<file path="config.mk">
export PLATFORM = ihp-sg13g2
export DESIGN_NAME = cv_alu_decode_stage
export DESIGN_NICKNAME = d
export VERILOG_FILES = /design/src/rtl/cv_alu_decode_stage.sv
export SDC_FILE = /design/constraint.sdc
export NUM_CORES = 1
export LEC_CHECK = 0
export BUFFER_PORTS_ARGS = -buffer_cell sg13g2_buf_2
export CORE_MARGIN = 18
export CORE_UTILIZATION = 50
export CTS_BUF_LIST = sg13g2_buf_16
export DETAILED_ROUTE_END_ITERATION = 16
export GPL_TIMING_DRIVEN = 1
export PLACE_DENSITY = 0.79
export RECOVER_POWER = 100
export SETUP_SLACK_MARGIN = 0.1
export SLEW_MARGIN = 20
export SYNTH_ARGS = -nofsm -noshare
export SYNTH_HDL_FRONTEND = slang
export SYNTH_SLANG_ARGS = --single-unit
</file>
<file path="constraint.sdc">
create_clock -name clk -period 1.5 [get_ports clk]
set_input_delay 0.45 -clock clk [delete_from_list [all_inputs] [get_ports clk]]
set_output_delay 0.45 -clock clk [all_outputs]
set_load 0.005 [all_outputs]
</file>
<file path="src/rtl/cv_alu_decode_stage.sv">
// cv_alu_decode_stage
// Registered decode stage for the CV32E40P custom ALU (0x2B), custom-immediate
// (0x5B) and immediate-branch (0x0B) instruction subset. It takes raw instruction
// words on a valid/ready handshake and presents the internal ALU operation code
// and operand fields one cycle later. A main register and a skid register keep
// the stage at full throughput under backpressure. Saturating counters track
// the entries the consumer accepts.
//
// Ports:
//   clk, rst                  rising-edge clock, synchronous active-high reset
//   in_valid/in_ready         instruction handshake (in_ready = skid not full)
//   in_instr[31:0]            raw instruction word
//   out_valid/out_ready       decoded-entry handshake
//   out_alu_op[6:0]           internal ALU operation code
//   out_rd/rs1/rs2/is3/is2    raw register/immediate field slices
//   out_cmp_imm, out_br_off   sign-extended compare immediate, B-type offset
//   out_use_imm/use_rs2/use_rd/ext_half/branch/illegal   decode flags
//   cnt_decoded, cnt_illegal  saturating counts of consumed entries
module cv_alu_decode_stage #(
    parameter int unsigned CNT_W = 16
) (
    input  logic             clk,
    input  logic             rst,
    input  logic             in_valid,
    output logic             in_ready,
    input  logic [31:0]      in_instr,
    output logic             out_valid,
    input  logic             out_ready,
    output logic [6:0]       out_alu_op,
    output logic [4:0]       out_rd,
    output logic [4:0]       out_rs1,
    output logic [4:0]       out_rs2,
    output logic [4:0]       out_is3,
    output logic [4:0]       out_is2,
    output logic [31:0]      out_cmp_imm,
    output logic [31:0]      out_br_off,
    output logic             out_use_imm,
    output logic             out_use_rs2,
    output logic             out_use_rd,
    output logic             out_ext_half,
    output logic             out_branch,
    output logic             out_illegal,
    output logic [CNT_W-1:0] cnt_decoded,
    output logic [CNT_W-1:0] cnt_illegal
);

    localparam int unsigned OP_W  = 7;
    localparam int unsigned HI_W  = 17;   // instr[31:15]
    localparam int unsigned REG_W = 5;

    localparam logic [6:0] OPC_ALU = 7'h2B;
    localparam logic [6:0] OPC_IMM = 7'h5B;
    localparam logic [6:0] OPC_BR  = 7'h0B;

    localparam logic [OP_W-1:0] ALU_ADD   = 7'b0011000;
    localparam logic [OP_W-1:0] ALU_SUB   = 7'b0011001;
    localparam logic [OP_W-1:0] ALU_ADDU  = 7'b0011010;
    localparam logic [OP_W-1:0] ALU_SUBU  = 7'b0011011;
    localparam logic [OP_W-1:0] ALU_ADDR  = 7'b0011100;
    localparam logic [OP_W-1:0] ALU_SUBR  = 7'b0011101;
    localparam logic [OP_W-1:0] ALU_ADDUR = 7'b0011110;
    localparam logic [OP_W-1:0] ALU_SUBUR = 7'b0011111;
    localparam logic [OP_W-1:0] ALU_ROR   = 7'b0100110;
    localparam logic [OP_W-1:0] ALU_BEXT  = 7'b0101000;
    localparam logic [OP_W-1:0] ALU_BEXTU = 7'b0101001;
    localparam logic [OP_W-1:0] ALU_BINS  = 7'b0101010;
    localparam logic [OP_W-1:0] ALU_BCLR  = 7'b0101011;
    localparam logic [OP_W-1:0] ALU_BSET  = 7'b0101100;
    localparam logic [OP_W-1:0] ALU_BREV  = 7'b1001001;
    localparam logic [OP_W-1:0] ALU_FF1   = 7'b0110110;
    localparam logic [OP_W-1:0] ALU_FL1   = 7'b0110111;
    localparam logic [OP_W-1:0] ALU_CNT   = 7'b0110100;
    localparam logic [OP_W-1:0] ALU_CLB   = 7'b0110101;
    localparam logic [OP_W-1:0] ALU_EXTS  = 7'b0111110;
    localparam logic [OP_W-1:0] ALU_EXT   = 7'b0111111;
    localparam logic [OP_W-1:0] ALU_EQ    = 7'b0001100;
    localparam logic [OP_W-1:0] ALU_NE    = 7'b0001101;
    localparam logic [OP_W-1:0] ALU_SLETS = 7'b0000110;
    localparam logic [OP_W-1:0] ALU_SLETU = 7'b0000111;
    localparam logic [OP_W-1:0] ALU_ABS   = 7'b0010100;
    localparam logic [OP_W-1:0] ALU_CLIP  = 7'b0010110;
    localparam logic [OP_W-1:0] ALU_CLIPU = 7'b0010111;
    localparam logic [OP_W-1:0] ALU_MIN   = 7'b0010000;
    localparam logic [OP_W-1:0] ALU_MINU  = 7'b0010001;
    localparam logic [OP_W-1:0] ALU_MAX   = 7'b0010010;
    localparam logic [OP_W-1:0] ALU_MAXU  = 7'b0010011;

    // Only the instruction bits that feed output fields are kept in the buffers.
    typedef struct packed {
        logic [HI_W-1:0]  hi;       // instr[31:15]
        logic [REG_W-1:0] rd;       // instr[11:7]
        logic [OP_W-1:0]  alu_op;
        logic             use_imm;
        logic             use_rs2;
        logic             use_rd;
        logic             ext_half;
        logic             branch;
        logic             illegal;
    } entry_t;

    entry_t dec_c;
    entry_t main_q, main_d;
    entry_t skid_q, skid_d;
    logic   main_vld_q, main_vld_d;
    logic   skid_vld_q, skid_vld_d;
    logic [CNT_W-1:0] cnt_dec_q, cnt_dec_d;
    logic [CNT_W-1:0] cnt_ill_q, cnt_ill_d;

    logic [6:0] opcode;
    logic [2:0] funct3;
    logic [6:0] funct7;
    logic [1:0] funct2;
    logic       accept_c;
    logic       consume_c;

    assign opcode = in_instr[6:0];
    assign funct3 = in_instr[14:12];
    assign funct7 = in_instr[31:25];
    assign funct2 = in_instr[31:30];

    // Instruction decode; anything unmatched falls through as illegal.
    always_comb begin
        dec_c          = '0;
        dec_c.hi       = in_instr[31:15];
        dec_c.rd       = in_instr[11:7];
        dec_c.alu_op   = ALU_ADD;
        dec_c.illegal  = 1'b1;
        case (opcode)
            OPC_ALU: begin
                if (funct3 == 3'b011) begin
                    dec_c.illegal = 1'b0;
                    dec_c.use_rs2 = 1'b1;
                    case (funct7)
                        7'h18: dec_c.alu_op = ALU_BEXT;
                        7'h19: dec_c.alu_op = ALU_BEXTU;
                        7'h1A: begin dec_c.alu_op = ALU_BINS; dec_c.use_rd = 1'b1; end
                        7'h1C: dec_c.alu_op = ALU_BCLR;
                        7'h1D: dec_c.alu_op = ALU_BSET;
                        7'h20: dec_c.alu_op = ALU_ROR;
                        7'h21: begin dec_c.alu_op = ALU_FF1; dec_c.use_rs2 = 1'b0; end
                        7'h22: begin dec_c.alu_op = ALU_FL1; dec_c.use_rs2 = 1'b0; end
                        7'h23: begin dec_c.alu_op = ALU_CLB; dec_c.use_rs2 = 1'b0; end
                        7'h24: begin dec_c.alu_op = ALU_CNT; dec_c.use_rs2 = 1'b0; end
                        7'h28: begin dec_c.alu_op = ALU_ABS; dec_c.use_rs2 = 1'b0; end
                        7'h29: dec_c.alu_op = ALU_SLETS;
                        7'h2A: dec_c.alu_op = ALU_SLETU;
                        7'h2B: dec_c.alu_op = ALU_MIN;
                        7'h2C: dec_c.alu_op = ALU_MINU;
                        7'h2D: dec_c.alu_op = ALU_MAX;
                        7'h2E: dec_c.alu_op = ALU_MAXU;
                        7'h30: begin
                            dec_c.alu_op   = ALU_EXTS;
                            dec_c.use_rs2  = 1'b0;
                            dec_c.ext_half = 1'b1;
                        end
                        7'h31: begin
                            dec_c.alu_op   = ALU_EXT;
                            dec_c.use_rs2  = 1'b0;
                            dec_c.ext_half = 1'b1;
                        end
                        7'h32: begin dec_c.alu_op = ALU_EXTS; dec_c.use_rs2 = 1'b0; end
                        7'h33: begin dec_c.alu_op = ALU_EXT;  dec_c.use_rs2 = 1'b0; end
                        7'h38: begin
                            dec_c.alu_op  = ALU_CLIP;
                            dec_c.use_rs2 = 1'b0;
                            dec_c.use_imm = 1'b1;
                        end
                        7'h39: begin
                            dec_c.alu_op  = ALU_CLIPU;
                            dec_c.use_rs2 = 1'b0;
                            dec_c.use_imm = 1'b1;
                        end
                        7'h3A: dec_c.alu_op = ALU_CLIP;
                        7'h3B: dec_c.alu_op = ALU_CLIPU;
                        7'h40: dec_c.alu_op = ALU_ADD;
                        7'h41: dec_c.alu_op = ALU_ADDU;
                        7'h42: dec_c.alu_op = ALU_ADDR;
                        7'h43: dec_c.alu_op = ALU_ADDUR;
                        7'h44: dec_c.alu_op = ALU_SUB;
                        7'h45: dec_c.alu_op = ALU_SUBU;
                        7'h46: dec_c.alu_op = ALU_SUBR;
                        7'h47: dec_c.alu_op = ALU_SUBUR;
                        default: dec_c.illegal = 1'b1;
                    endcase
                end
            end
            OPC_IMM: begin
                dec_c.illegal = 1'b0;
                dec_c.use_imm = 1'b1;
                case (funct3)
                    3'b000: begin
                        case (funct2)
                            2'b00:   dec_c.alu_op = ALU_BEXT;
                            2'b01:   dec_c.alu_op = ALU_BEXTU;
                            2'b10:   begin dec_c.alu_op = ALU_BINS; dec_c.use_rd = 1'b1; end
                            default: dec_c.illegal = 1'b1;
                        endcase
                    end
                    3'b001: begin
                        case (funct2)
                            2'b00:   dec_c.alu_op = ALU_BCLR;
                            2'b01:   dec_c.alu_op = ALU_BSET;
                            2'b11:   dec_c.alu_op = ALU_BREV;
                            default: dec_c.illegal = 1'b1;
                        endcase
                    end
                    3'b010: begin
                        dec_c.use_rs2 = 1'b1;
                        case (funct2)
                            2'b00: dec_c.alu_op = ALU_ADD;
                            2'b01: dec_c.alu_op = ALU_ADDU;
                            2'b10: dec_c.alu_op = ALU_ADDR;
                            2'b11: dec_c.alu_op = ALU_ADDUR;
                        endcase
                    end
                    3'b011: begin
                        dec_c.use_rs2 = 1'b1;
                        case (funct2)
                            2'b00: dec_c.alu_op = ALU_SUB;
                            2'b01: dec_c.alu_op = ALU_SUBU;
                            2'b10: dec_c.alu_op = ALU_SUBR;
                            2'b11: dec_c.alu_op = ALU_SUBUR;
                        endcase
                    end
                    default: dec_c.illegal = 1'b1;
                endcase
            end
            OPC_BR: begin
                if (funct3 == 3'b110 || funct3 == 3'b111) begin
                    dec_c.illegal = 1'b0;
                    dec_c.branch  = 1'b1;
                    dec_c.use_imm = 1'b1;
                    dec_c.alu_op  = funct3[0] ? ALU_NE : ALU_EQ;
                end
            end
            default: ;
        endcase
        // Illegal entries are forwarded as a flag-free ADD.
        if (dec_c.illegal) begin
            dec_c.alu_op   = ALU_ADD;
            dec_c.use_imm  = 1'b0;
            dec_c.use_rs2  = 1'b0;
            dec_c.use_rd   = 1'b0;
            dec_c.ext_half = 1'b0;
            dec_c.branch   = 1'b0;
        end
    end

    assign accept_c  = in_valid && !skid_vld_q;
    assign consume_c = main_vld_q && out_ready;

    // Main/skid buffer next state and saturating counters.
    always_comb begin
        main_d     = main_q;
        main_vld_d = main_vld_q;
        skid_d     = skid_q;
        skid_vld_d = skid_vld_q;
        cnt_dec_d  = cnt_dec_q;
        cnt_ill_d  = cnt_ill_q;
        if (consume_c) begin
            // A full skid blocks accept, so refill from skid takes priority.
            if (skid_vld_q) begin
                main_d     = skid_q;
                skid_vld_d = 1'b0;
            end else if (accept_c) begin
                main_d = dec_c;
            end else begin
                main_vld_d = 1'b0;
            end
            if (cnt_dec_q != {CNT_W{1'b1}}) begin
                cnt_dec_d = cnt_dec_q + CNT_W'(1);
            end
            if (main_q.illegal && (cnt_ill_q != {CNT_W{1'b1}})) begin
                cnt_ill_d = cnt_ill_q + CNT_W'(1);
            end
        end else if (accept_c) begin
            if (main_vld_q) begin
                skid_d     = dec_c;
                skid_vld_d = 1'b1;
            end else begin
                main_d     = dec_c;
                main_vld_d = 1'b1;
            end
        end
    end

    // State registers.
    always_ff @(posedge clk) begin
        if (rst) begin
            main_q     <= '0;
            main_vld_q <= 1'b0;
            skid_q     <= '0;
            skid_vld_q <= 1'b0;
            cnt_dec_q  <= '0;
            cnt_ill_q  <= '0;
        end else begin
            main_q     <= main_d;
            main_vld_q <= main_vld_d;
            skid_q     <= skid_d;
            skid_vld_q <= skid_vld_d;
            cnt_dec_q  <= cnt_dec_d;
            cnt_ill_q  <= cnt_ill_d;
        end
    end

    // Outputs are direct slices of the main register (hi = instr[31:15]).
    assign in_ready     = !skid_vld_q;
    assign out_valid    = main_vld_q;
    assign out_alu_op   = main_q.alu_op;
    assign out_rd       = main_q.rd;
    assign out_rs1      = main_q.hi[4:0];
    assign out_rs2      = main_q.hi[9:5];
    assign out_is2      = main_q.hi[9:5];
    assign out_is3      = main_q.hi[14:10];
    assign out_cmp_imm  = {{27{main_q.hi[9]}}, main_q.hi[9:5]};
    assign out_br_off   = {{19{main_q.hi[16]}}, main_q.hi[16], main_q.rd[0],
                           main_q.hi[15:10], main_q.rd[4:1], 1'b0};
    assign out_use_imm  = main_q.use_imm;
    assign out_use_rs2  = main_q.use_rs2;
    assign out_use_rd   = main_q.use_rd;
    assign out_ext_half = main_q.ext_half;
    assign out_branch   = main_q.branch;
    assign out_illegal  = main_q.illegal;
    assign cnt_decoded  = cnt_dec_q;
    assign cnt_illegal  = cnt_ill_q;

endmodule
</file>
== Word level (Yosys, flattened, before mapping) ==
Cells that the tools add are included.
Storage, ports and cells
  register bits after elaboration: 104
  output and inout bits: 136
  word-level logic and storage cells: 138
Operators by class
  $add $sub $neg: 2
  equality and inequality tests: 49
  mux-type cells: 37
  bitwise gates (word level): 1
  reduce and logical (&&, ||, !) cells: 27
Operators by type and width (number)
  two-way mux 35 bit: 5
  case mux 6 bit (28 select lines): 1
  equality test 7 x 6 -> 1 bit, second input constant: 21
  case mux 7 bit (4 select lines): 3
  equality test 7 bit, second input constant: 9
  equality test 7 x 5 -> 1 bit, second input constant: 5
  OR reduction 33 bit: 1
  adder 16 x 1 -> 16 bit, second input constant: 2
  inequality test 16 bit, second input constant: 2
  case mux 8 bit (3 select lines): 1
  case mux 7 bit (3 select lines): 1
  two-way mux 1 bit: 18
  case mux 6 bit (3 select lines): 1
  OR reduction 2 bit: 8
  two-way mux 12 bit: 1
  two-way mux 11 bit: 1
  OR reduction 11 bit: 1
  AND reduction 3 bit: 3
  equality test 7 x 4 -> 1 bit, second input constant: 1
  equality test 3 x 2 -> 1 bit, second input constant: 2
  equality test 3 bit, second input constant: 2
  two-way mux 6 bit: 1
  case mux 1 bit (3 select lines): 2
  AND reduction 2 bit: 3
  15 further kinds: 21

== Longest topological paths before layout ==
Gate-level depths: netlist of the first run.
  word-level depth: 9
  mapped depth: 9
  mapped depth without buffers: 6

== Worst setup path after synthesis of the first run ==
No wires, ideal clock.
  path kind: input port to flip-flop
  start: input port in_instr[30]
  end: register main_q, in the netlist out_alu_op[4]
  arrival: 1.398 ns
  required time: 1.374 ns
  setup slack: -0.024 ns
  cell stages on the path: 9
  path through: buf_1 > nand2b_1 > buf_1 > nor4_1 > a22oi_1 > and4_1 > buf_2 > nor4_2 > o21ai_1
Between the ends
  word-level cells in the longest chain between the ends: 9
  elaborated cells on any way between the ends: 62
RTL lines
  start, declared: RTL line 26  | input logic [31:0] in_instr,
  equality test 7 x 6 -> 1 bit (tied with other cells): RTL line 133  | case (funct7)
  OR reduction 2 bit (no line) (tied with other cells)
  case mux 6 bit (28 select lines) (tied with other cells): RTL line 133
  two-way mux 11 bit (tied with other cells): RTL line 130  | if (funct3 == 3'b011) begin
  case mux 8 bit (3 select lines) or case mux 1 bit (3 select lines) (tied branches): RTL line 128  | case (opcode)
  two-way mux 12 bit (*): RTL line 239  | if (dec_c.illegal) begin
  two-way mux 35 bit (on tied branches): RTL line 277, 265
  two-way mux 35 bit (on tied branches): RTL line 276, 262
  two-way mux 35 bit (*): RTL line 260  | if (consume_c) begin
  end signal, assigned: RTL line 297  | main_q <= main_d;
  end, declared: RTL line 102  | entry_t main_q, main_d;
Mark *: on every way between the ends. The rest lies on a longest branch, timed or not. The select of a mux whose other input is x is not followed.
A chain may end at the register's enable or synchronous reset.

== Final worst setup path of the first run ==
  start: input port in_instr[30]
  end: register skid_q[10] (netlist bit)
Between the ends
  word-level cells in the longest chain between the ends: 6
  elaborated cells on any way between the ends: 57
RTL lines
  equality test 7 x 6 -> 1 bit (tied with other cells): RTL line 133
  OR reduction 2 bit (no line) (tied with other cells)
  case mux 6 bit (28 select lines) (tied with other cells): RTL line 133
  two-way mux 11 bit (tied with other cells): RTL line 130
  case mux 8 bit (3 select lines) or case mux 1 bit (3 select lines) (tied branches): RTL line 128
  two-way mux 12 bit (*): RTL line 239
  end signal, assigned: RTL line 299  | skid_q <= skid_d;
  end, declared: RTL line 103  | entry_t skid_q, skid_d;
Mark *: on every way between the ends. The rest lies on a longest branch, timed or not.

==> impl_metrics.json, run 1 <==
{
  "status": "complete, but fails checks",
  "violations": "max-fanout violations",
  "insertion_delay_ps": 210,
  "dieArea_um2": 34800,
  "seqPwrFrac_pct": 55.0,
  "p_int_w": 0.005881,
  "fillCellCount": 1215,
  "reg2regPathDepth": 7,
  "dpl.hpwl_um": 21060,
  "cp.arrival_ps": 1470,
  "hold_depth": 2,
  "slew_violations": 0,
  "gp_congestion": 0.5034,
  "syn_area_per_cell_um2": 14.27,
  "min_to": "skid_q[10]$_SDFFE_PP0P_",
  "switchingPower_w": 0.001289,
  "fin_nets": 1174,
  "initial_core_util_pct": 51.16,
  "cts_buffers": 17,
  "multi_input_area_um2": 5354,
  "drt-metal2-wl_um": 13450,
  "area_delta_synth_final_pct": 32.27,
  "drv_fanout": 1,
  "synth_area_um2": 11330,
  "cts_buffer_depth": 2,
  "grt_usage_pct": 9.791,
  "seqCellArea_um2": 5095,
  "htree_num_levels": 4,
  "wl_metal3_um": 11470,
  "rsz0062_at_grt": "false",
  "power_density_nw_per_um2": 478.5,
  "ys_warn_count": 1,
  "antenna_found_initial": 0,
  "well_tap_count": 0,
  "synth_top_area_share_pct": 44.97,
  "syn_inst": 794,
  "wl_metal4_um": 810,
  "rows": 39,
  "drt-pass1-iter-count": 5,
  "max_freq_ghz": 0.7242,
  "wire_per_inst_um": 22.49,
  "worstSetupEndpointType": "register",
  "viasPerCell": 5.414,
  "drive_gt1_share_pct": 9.266,
  "seq_area_frac_synth_pct": 44.97,
  "hp-class": "reg2reg",
  "drv_cap": 0,
  "clk_pin_slew_worst_paths_ps": 30,
  "cts.sinks": 104,
  "pwr-share-clk_pct": 34.3,
  "relSlewSlack_pct": 90.61,
  "num_antenna_cells": 0,
  "cts_tree": "built",
  "routed_wl_um": 25720,
  "setup_viol_count_final": 0,
  "worstSetupPathType": "in2reg",
  "period_share_pct": 92.05,
  "die_w_um": 186.5,
  "portBuffers": 170,
  "die-height_um": 186.5,
  "finalHoldViolations": 0,
  "drt_iter0_drc": 442,
  "r2r_slack_ps": 160,
  "power_leakage_nw": 514.0,
  "ios": 172,
  "sw_frac_of_total_pct": 17.98,
  "cts-root-buf": "buf_16",
  "grt_pass1_wl_um": 40250,
  "synth_area_leaders": "dfrbpq_1 45%, buf_1 7.4%, nor2_1 7.0%, a21oi_1 5.7%, nand2_1 5.5%",
  "grt_max_degree": 17,
  "synth_flop_cell": "dfrbpq_1",
  "critPathMaxFanout": 8,
  "antenna_left": 0,
  "p_total_w": 0.007171,
  "num_vias": 6194,
  "drc_errors": 0,
  "postCtsHoldBufs": 0,
  "rr_endpoint": "cnt_illegal[14]$_SDFFE_PP0P_",
  "crit_required_ps": 1590,
  "fp.coreArea_um2": 22150,
  "first_global_vias": 6212,
  "fin_crit_ps": 1381,
  "synth_area_leader_cell": "dfrbpq_1",
  "postSynthRegisterBits": 104,
  "combPwrFrac_pct": 10.7,
  "worstSetupStartpointType": "primary input",
  "peakVddDrop_v": 0.01175,
  "worstMarginPinSlew_ps": 235.5,
  "tns_ps": 0,
  "fin_skew_ps": 4.352,
  "grt_overflow": 0,
  "min_from": "skid_q[10]$_SDFFE_PP0P_",
  "timing.rr.start": "cnt_illegal[1]$_SDFFE_PP0P_",
  "ys_types": 34
}
power by group through the flow:
stage / clock, W / combinational [W] / sequential [W]
6_report: 0.00246 / 0.000765 / 0.00395
5_1_grt: 0.00259 / 0.000852 / 0.00396
4_1_cts: 0.00249 / 0.000787 / 0.00395
3_5_place_dp: 0 / 0.000783 / 0.00398
3_3_place_gp: 0 / 0.000768 / 0.00398
2_1_floorplan: 0 / 0.000424 / 0.00398
cells in the mapped netlist (17+ instances only):
library cell,number
a21oi_1,71
xor2_1,18
nand3_1,21
buf_1,115
o21ai_1,32
nor2_1,109
nand2_1,86
nor4_1,19
and2_1,19
nor3_1,44
dfrbpq_1,104
mux2_1,20
nor2b_1,17
worst max-delay path: stages:
cell and delay, ps:
buf_4 80, buf_1 90, inv_1 60, nor2_1 50, a221oi_1 200, and4_2 290, buf_1 110, nor4_2 40
o21ai_1 90
metrics by stage:
stage                     setup slack (ps)  area (um^2)  hold WS [ps]  utilization [%]  std cells
after floorplan                      66.95        12210         267.3                -        897
after global placement              -103.9        14170         278.8            63.96       1110
after detailed placement            -138.2        14170         284.0            63.99       1111
after CTS                            111.6        14990         291.1            67.67       1136
after global routing                 53.10        14990         303.0            67.67       1144
final                                119.2        14990         288.3            67.67       1144
logic make-up (layout without fill, tap and decap cells):
| group | count (synthesis) | count (layout) | synth area share (%) |
|---|---|---|---|
| AO/OA/AOI/OAI | 128 | 128 | 10.97 |
| XOR/XNOR | 24 | 24 | 3.075 |
| flip-flops | 104 | 104 | 44.97 |
| AND/OR/NAND/NOR | 378 | 378 | 28.92 |
| multiplexers | 20 | 20 | 3.203 |
| buffers and inverters | 138 | 385 | 8.743 |
| other | 2 | 105 | 0.1281 |
timing repair:
item,4_1_cts,5_1_grt
pin swaps,1,15
cloned,0,0
setup endpoints to repair,4,34
resized for setup,1,38
setup buffers,0,8
worst max path at each step:
stage	start	depth (start not counted)	to
finish	in_instr[30]	9	skid_q[10]$_SDFFE_PP0P_
global route	out_ready	9	out_cmp_imm[4]$_SDFFE_PP0P_
CTS	in_instr[30]	8	out_use_imm$_SDFFE_PP0P_
detailed placement	in_instr[30]	8	skid_q[4]$_SDFFE_PP0P_
global placement	in_instr[30]	9	out_use_rs2$_SDFFE_PP0P_
floorplan	in_instr[27]	9	skid_q[5]$_SDFFE_PP0P_
routing by layer:
layer   global-route usage [%]  part of all wire, %
Metal2                   24.83                   52
Metal4                       0                  3.1
Metal3                   15.34                   45
Metal5                       0                    0
placed cells by master (no fill, tap or decap), types with 10 or more instances in the layout:
cell type	n
nor3_1	45
nand2_1	85
xor2_1	18
dfrbpq_1	104
nand3_1	21
o21ai_1	32
nand4_1	14
buf_8	15
nor2_1	108
inv_1	23
a21oi_1	70
buf_1	278
tiehi	104
and2_1	19
mux2_1	20
nor4_1	10
nand2b_1	12
buf_16	17
a22oi_1	11
nor4_2	11
buf_2	44
nor2b_1	15
state kept, by name (all words and copies together) (netlist names):
name and cells:
out_illegal 1, out_br_off 7, cnt_decoded 16, out_rd 5, out_branch 1, skid_vld_q 1, out_use_rs2 1, out_rs1 5
out_use_imm 1, skid_q 35, out_ext_half 1, out_cmp_imm 5, out_valid 1, cnt_illegal 16, out_use_rd 1, out_alu_op 7
cell type report:
cell class,count,share of cell area [%]
Clock buffer,17,5.145
Clock inverter,8,0.2906
Inverter,16,0.5932
Multi-Input combinational cell,550,35.73
Sequential cell,104,34.00
Tie cell,105,5.085
Timing Repair Buffer,344,19.16
(Power assumes the default switching activity.)
==> run 2: changes to the inputs <==
--- a/config.mk
+++ b/config.mk
@@ -11,6 +11,7 @@
 export CTS_BUF_LIST = sg13g2_buf_16
 export DETAILED_ROUTE_END_ITERATION = 16
 export GPL_TIMING_DRIVEN = 1
+export MAX_ROUTING_LAYER = Metal4
 export PLACE_DENSITY = 0.79
 export RECOVER_POWER = 100
 export SETUP_SLACK_MARGIN = 0.1
==> run 2 against run 1 <==
The flow still finishes with violations (max-fanout violations). Largest cell class unchanged. Largest power group unchanged. Sequential share of layout area rose by 0.10 points. Clock skew decreased by 1.2 ps. Maximum frequency grew 0.34%. Count of clock-buffer cells in the layout stayed put. Worst setup slack better by 4.6 ps. Highest routed layer unchanged. Worst hold slack hardly changed. Clock power about the same. Wire length down 0.45%.
==> impl_metrics.json, run 2 (same netlist as run 1, synthesis figures left out) <==
{
  "ios": 172,
  "period_share_pct": 91.74,
  "portBuffers": 170,
  "violations": "max-fanout violations",
  "cts.sinks": 104,
  "r2r_slack_ps": 150,
  "reg2regPathDepth": 8,
  "drc_errors": 0,
  "finalHoldViolations": 0,
  "timing.rr.start": "cnt_illegal[1]$_SDFFE_PP0P_",
  "max_freq_ghz": 0.7267,
  "setup_viol_count_final": 0,
  "fin_skew_ps": 3.172,
  "hold_ws_ps": 288.3,
  "drt-pass1-iter-count": 5,
  "postCtsHoldBufs": 0,
  "wire_per_inst_um": 22.42,
  "viasPerCell": 5.418,
  "drv_cap": 0,
  "area_delta_synth_final_pct": 31.87,
  "worstSetupEndpointType": "register",
  "top_register": "skid_q",
  "die_w_um": 186.5,
  "grt_usage_pct": 13.58,
  "status": "complete, but fails checks",
  "cts-root-buf": "buf_16",
  "worstSetupStartpointType": "primary input",
  "fin_nets": 1172,
  "hold_depth": 2,
  "rows": 39,
  "rr_endpoint": "cnt_illegal[14]$_SDFFE_PP0P_",
  "final_util_pct": 67.46,
  "layout_common_cells": "277 x buf_1, 107 x nor2_1, 104 x dfrbpq_1, 104 x tiehi, 85 x nand2_1",
  "dpl.hpwl_um": 21060,
  "insertion_delay_ps": 210,
  "drv_fanout": 1,
  "grt_max_degree": 17,
  "dp_slack_ps": -138.2,
  "hp-class": "reg2reg",
  "final_common_cell": "buf_1",
  "cts_buffers": 17,
  "tns_ps": 0,
  "grt_use_metal2_pct": 25.01,
  "min_from": "skid_q[10]$_SDFFE_PP0P_",
  "gp_congestion": 0.6258,
  "power_density_nw_per_um2": 479.7,
  "fp.coreArea_um2": 22150,
  "grt_use_metal3_pct": 15.26,
  "min_to": "skid_q[10]$_SDFFE_PP0P_",
  "drive_gt1_share_pct": 9.370,
  "worstSetupPathType": "in2reg",
  "relSlewSlack_pct": 90.54,
  "first_global_vias": 6234,
  "cts_buffer_depth": 2,
  "largest_register_ffs": 35,
  "crit_required_ps": 1580,
  "antenna_left": 0,
  "htree_num_levels": 4,
  "initial_core_util_pct": 51.16,
  "grt_overflow": 0,
  "power_leakage_nw": 515.6,
  "drt_iter0_drc": 430,
  "well_tap_count": 0,
  "critPathMaxFanout": 8,
  "clk_pin_slew_worst_paths_ps": 30,
  "routed_wl_um": 25610,
  "p_total_w": 0.007168,
  "metal4_usage_pct": 0,
  "dieArea_um2": 34800,
  "cts_tree": "built",
  "fin_crit_ps": 1376,
  "rsz0062_at_grt": "true",
  "worstMarginPinSlew_ps": 237.1,
  "num_antenna_cells": 0,
  "grt.busiest_layer": "Metal2",
  "peakVddDrop_v": 0.01177,
  "die-height_um": 186.5,
  "grt_pass1_wl_um": 40390,
  "fin_ws_ps": 123.8,
  "slew_violations": 0,
  "num_vias": 6187,
  "antenna_found_initial": 0,
  "cp.arrival_ps": 1460
}
-- run 2: changes by cell type in the layout (fill, tap and decap cells not counted) --
cell | previous run | this run
buf_8 | 15 | 13
buf_2 | 44 | 45
nand2b_1 | 12 | 11
nor2_1 | 108 | 107
nor4_1 | 10 | 11
nand2b_2 | 2 | 3
inv_1 | 23 | 21
and4_1 | 4 | 5
buf_1 | 278 | 277
inv_2 | 1 | 3
nor4_2 | 11 | 10
and4_2 | 1 | 0
nor2_2 | 3 | 4
-- run 2: report_power, final --
group	switching, W	internal (W)	total [W]
sequential	0.0000472	0.00390	0.00395
clock	0.000810	0.00165	0.00246
combinational	0.000432	0.000327	0.000758
total	0.00129	0.00588	0.00717
-- run 2: area by class of cell --
type / count / area, um^2
multi-input cells: 550 / 5351
fillers: 1218 / 7207
flip-flops and latches: 104 / 5095
clock inverters: 8 / 43.55
tie cells: 105 / 762.0
clock buffers: 17 / 771.1
inverters: 16 / 92.53
repair buffers: 342 / 2827
-- run 2: metal layers --
layer   vias up  wire, um
Metal1     3286         -
Metal2     2721     13300
Metal3      180     11500
Metal4        0       811
Metal5        -         0
-- run 2: timing repair --
item,in CTS,in global routing
pin swaps,1,12
setup buffers,0,6
setup endpoints to repair,4,32
resized for setup,1,36
hold endpoints to repair,0,0
-- run 2: how the worst max path moves through the flow --
stage                                            from                          end  slack, ps  cells after the start
after floorplan                          in_instr[27]       skid_q[5]$_SDFFE_PP0P_         70                      9
after global placement                   in_instr[30]     out_use_rs2$_SDFFE_PP0P_       -100                      9
after detailed placement                 in_instr[30]       skid_q[4]$_SDFFE_PP0P_       -140                      8
after CTS                                in_instr[30]     out_use_imm$_SDFFE_PP0P_        110                      8
after global routing      cnt_illegal[1]$_SDFFE_PP0P_  cnt_illegal[2]$_SDFFE_PP0P_         50                      8
final                                    in_instr[30]     out_use_imm$_SDFFE_PP0P_        120                      8
-- run 2: worst max-delay path, stage by stage --
cell	delay (ps)
buf_4	100
buf_1	110
inv_2	50
buf_1	90
nor4_1	240
a221oi_1	180
or3_1	160
a21oi_1	80
-- run 2: through the flow --
step	std cells	instance area [um^2]
after floorplan	897	12210
after global placement	1110	14170
after detailed placement	1111	14170
after CTS	1136	14990
after global routing	1142	14940
final	1142	14940
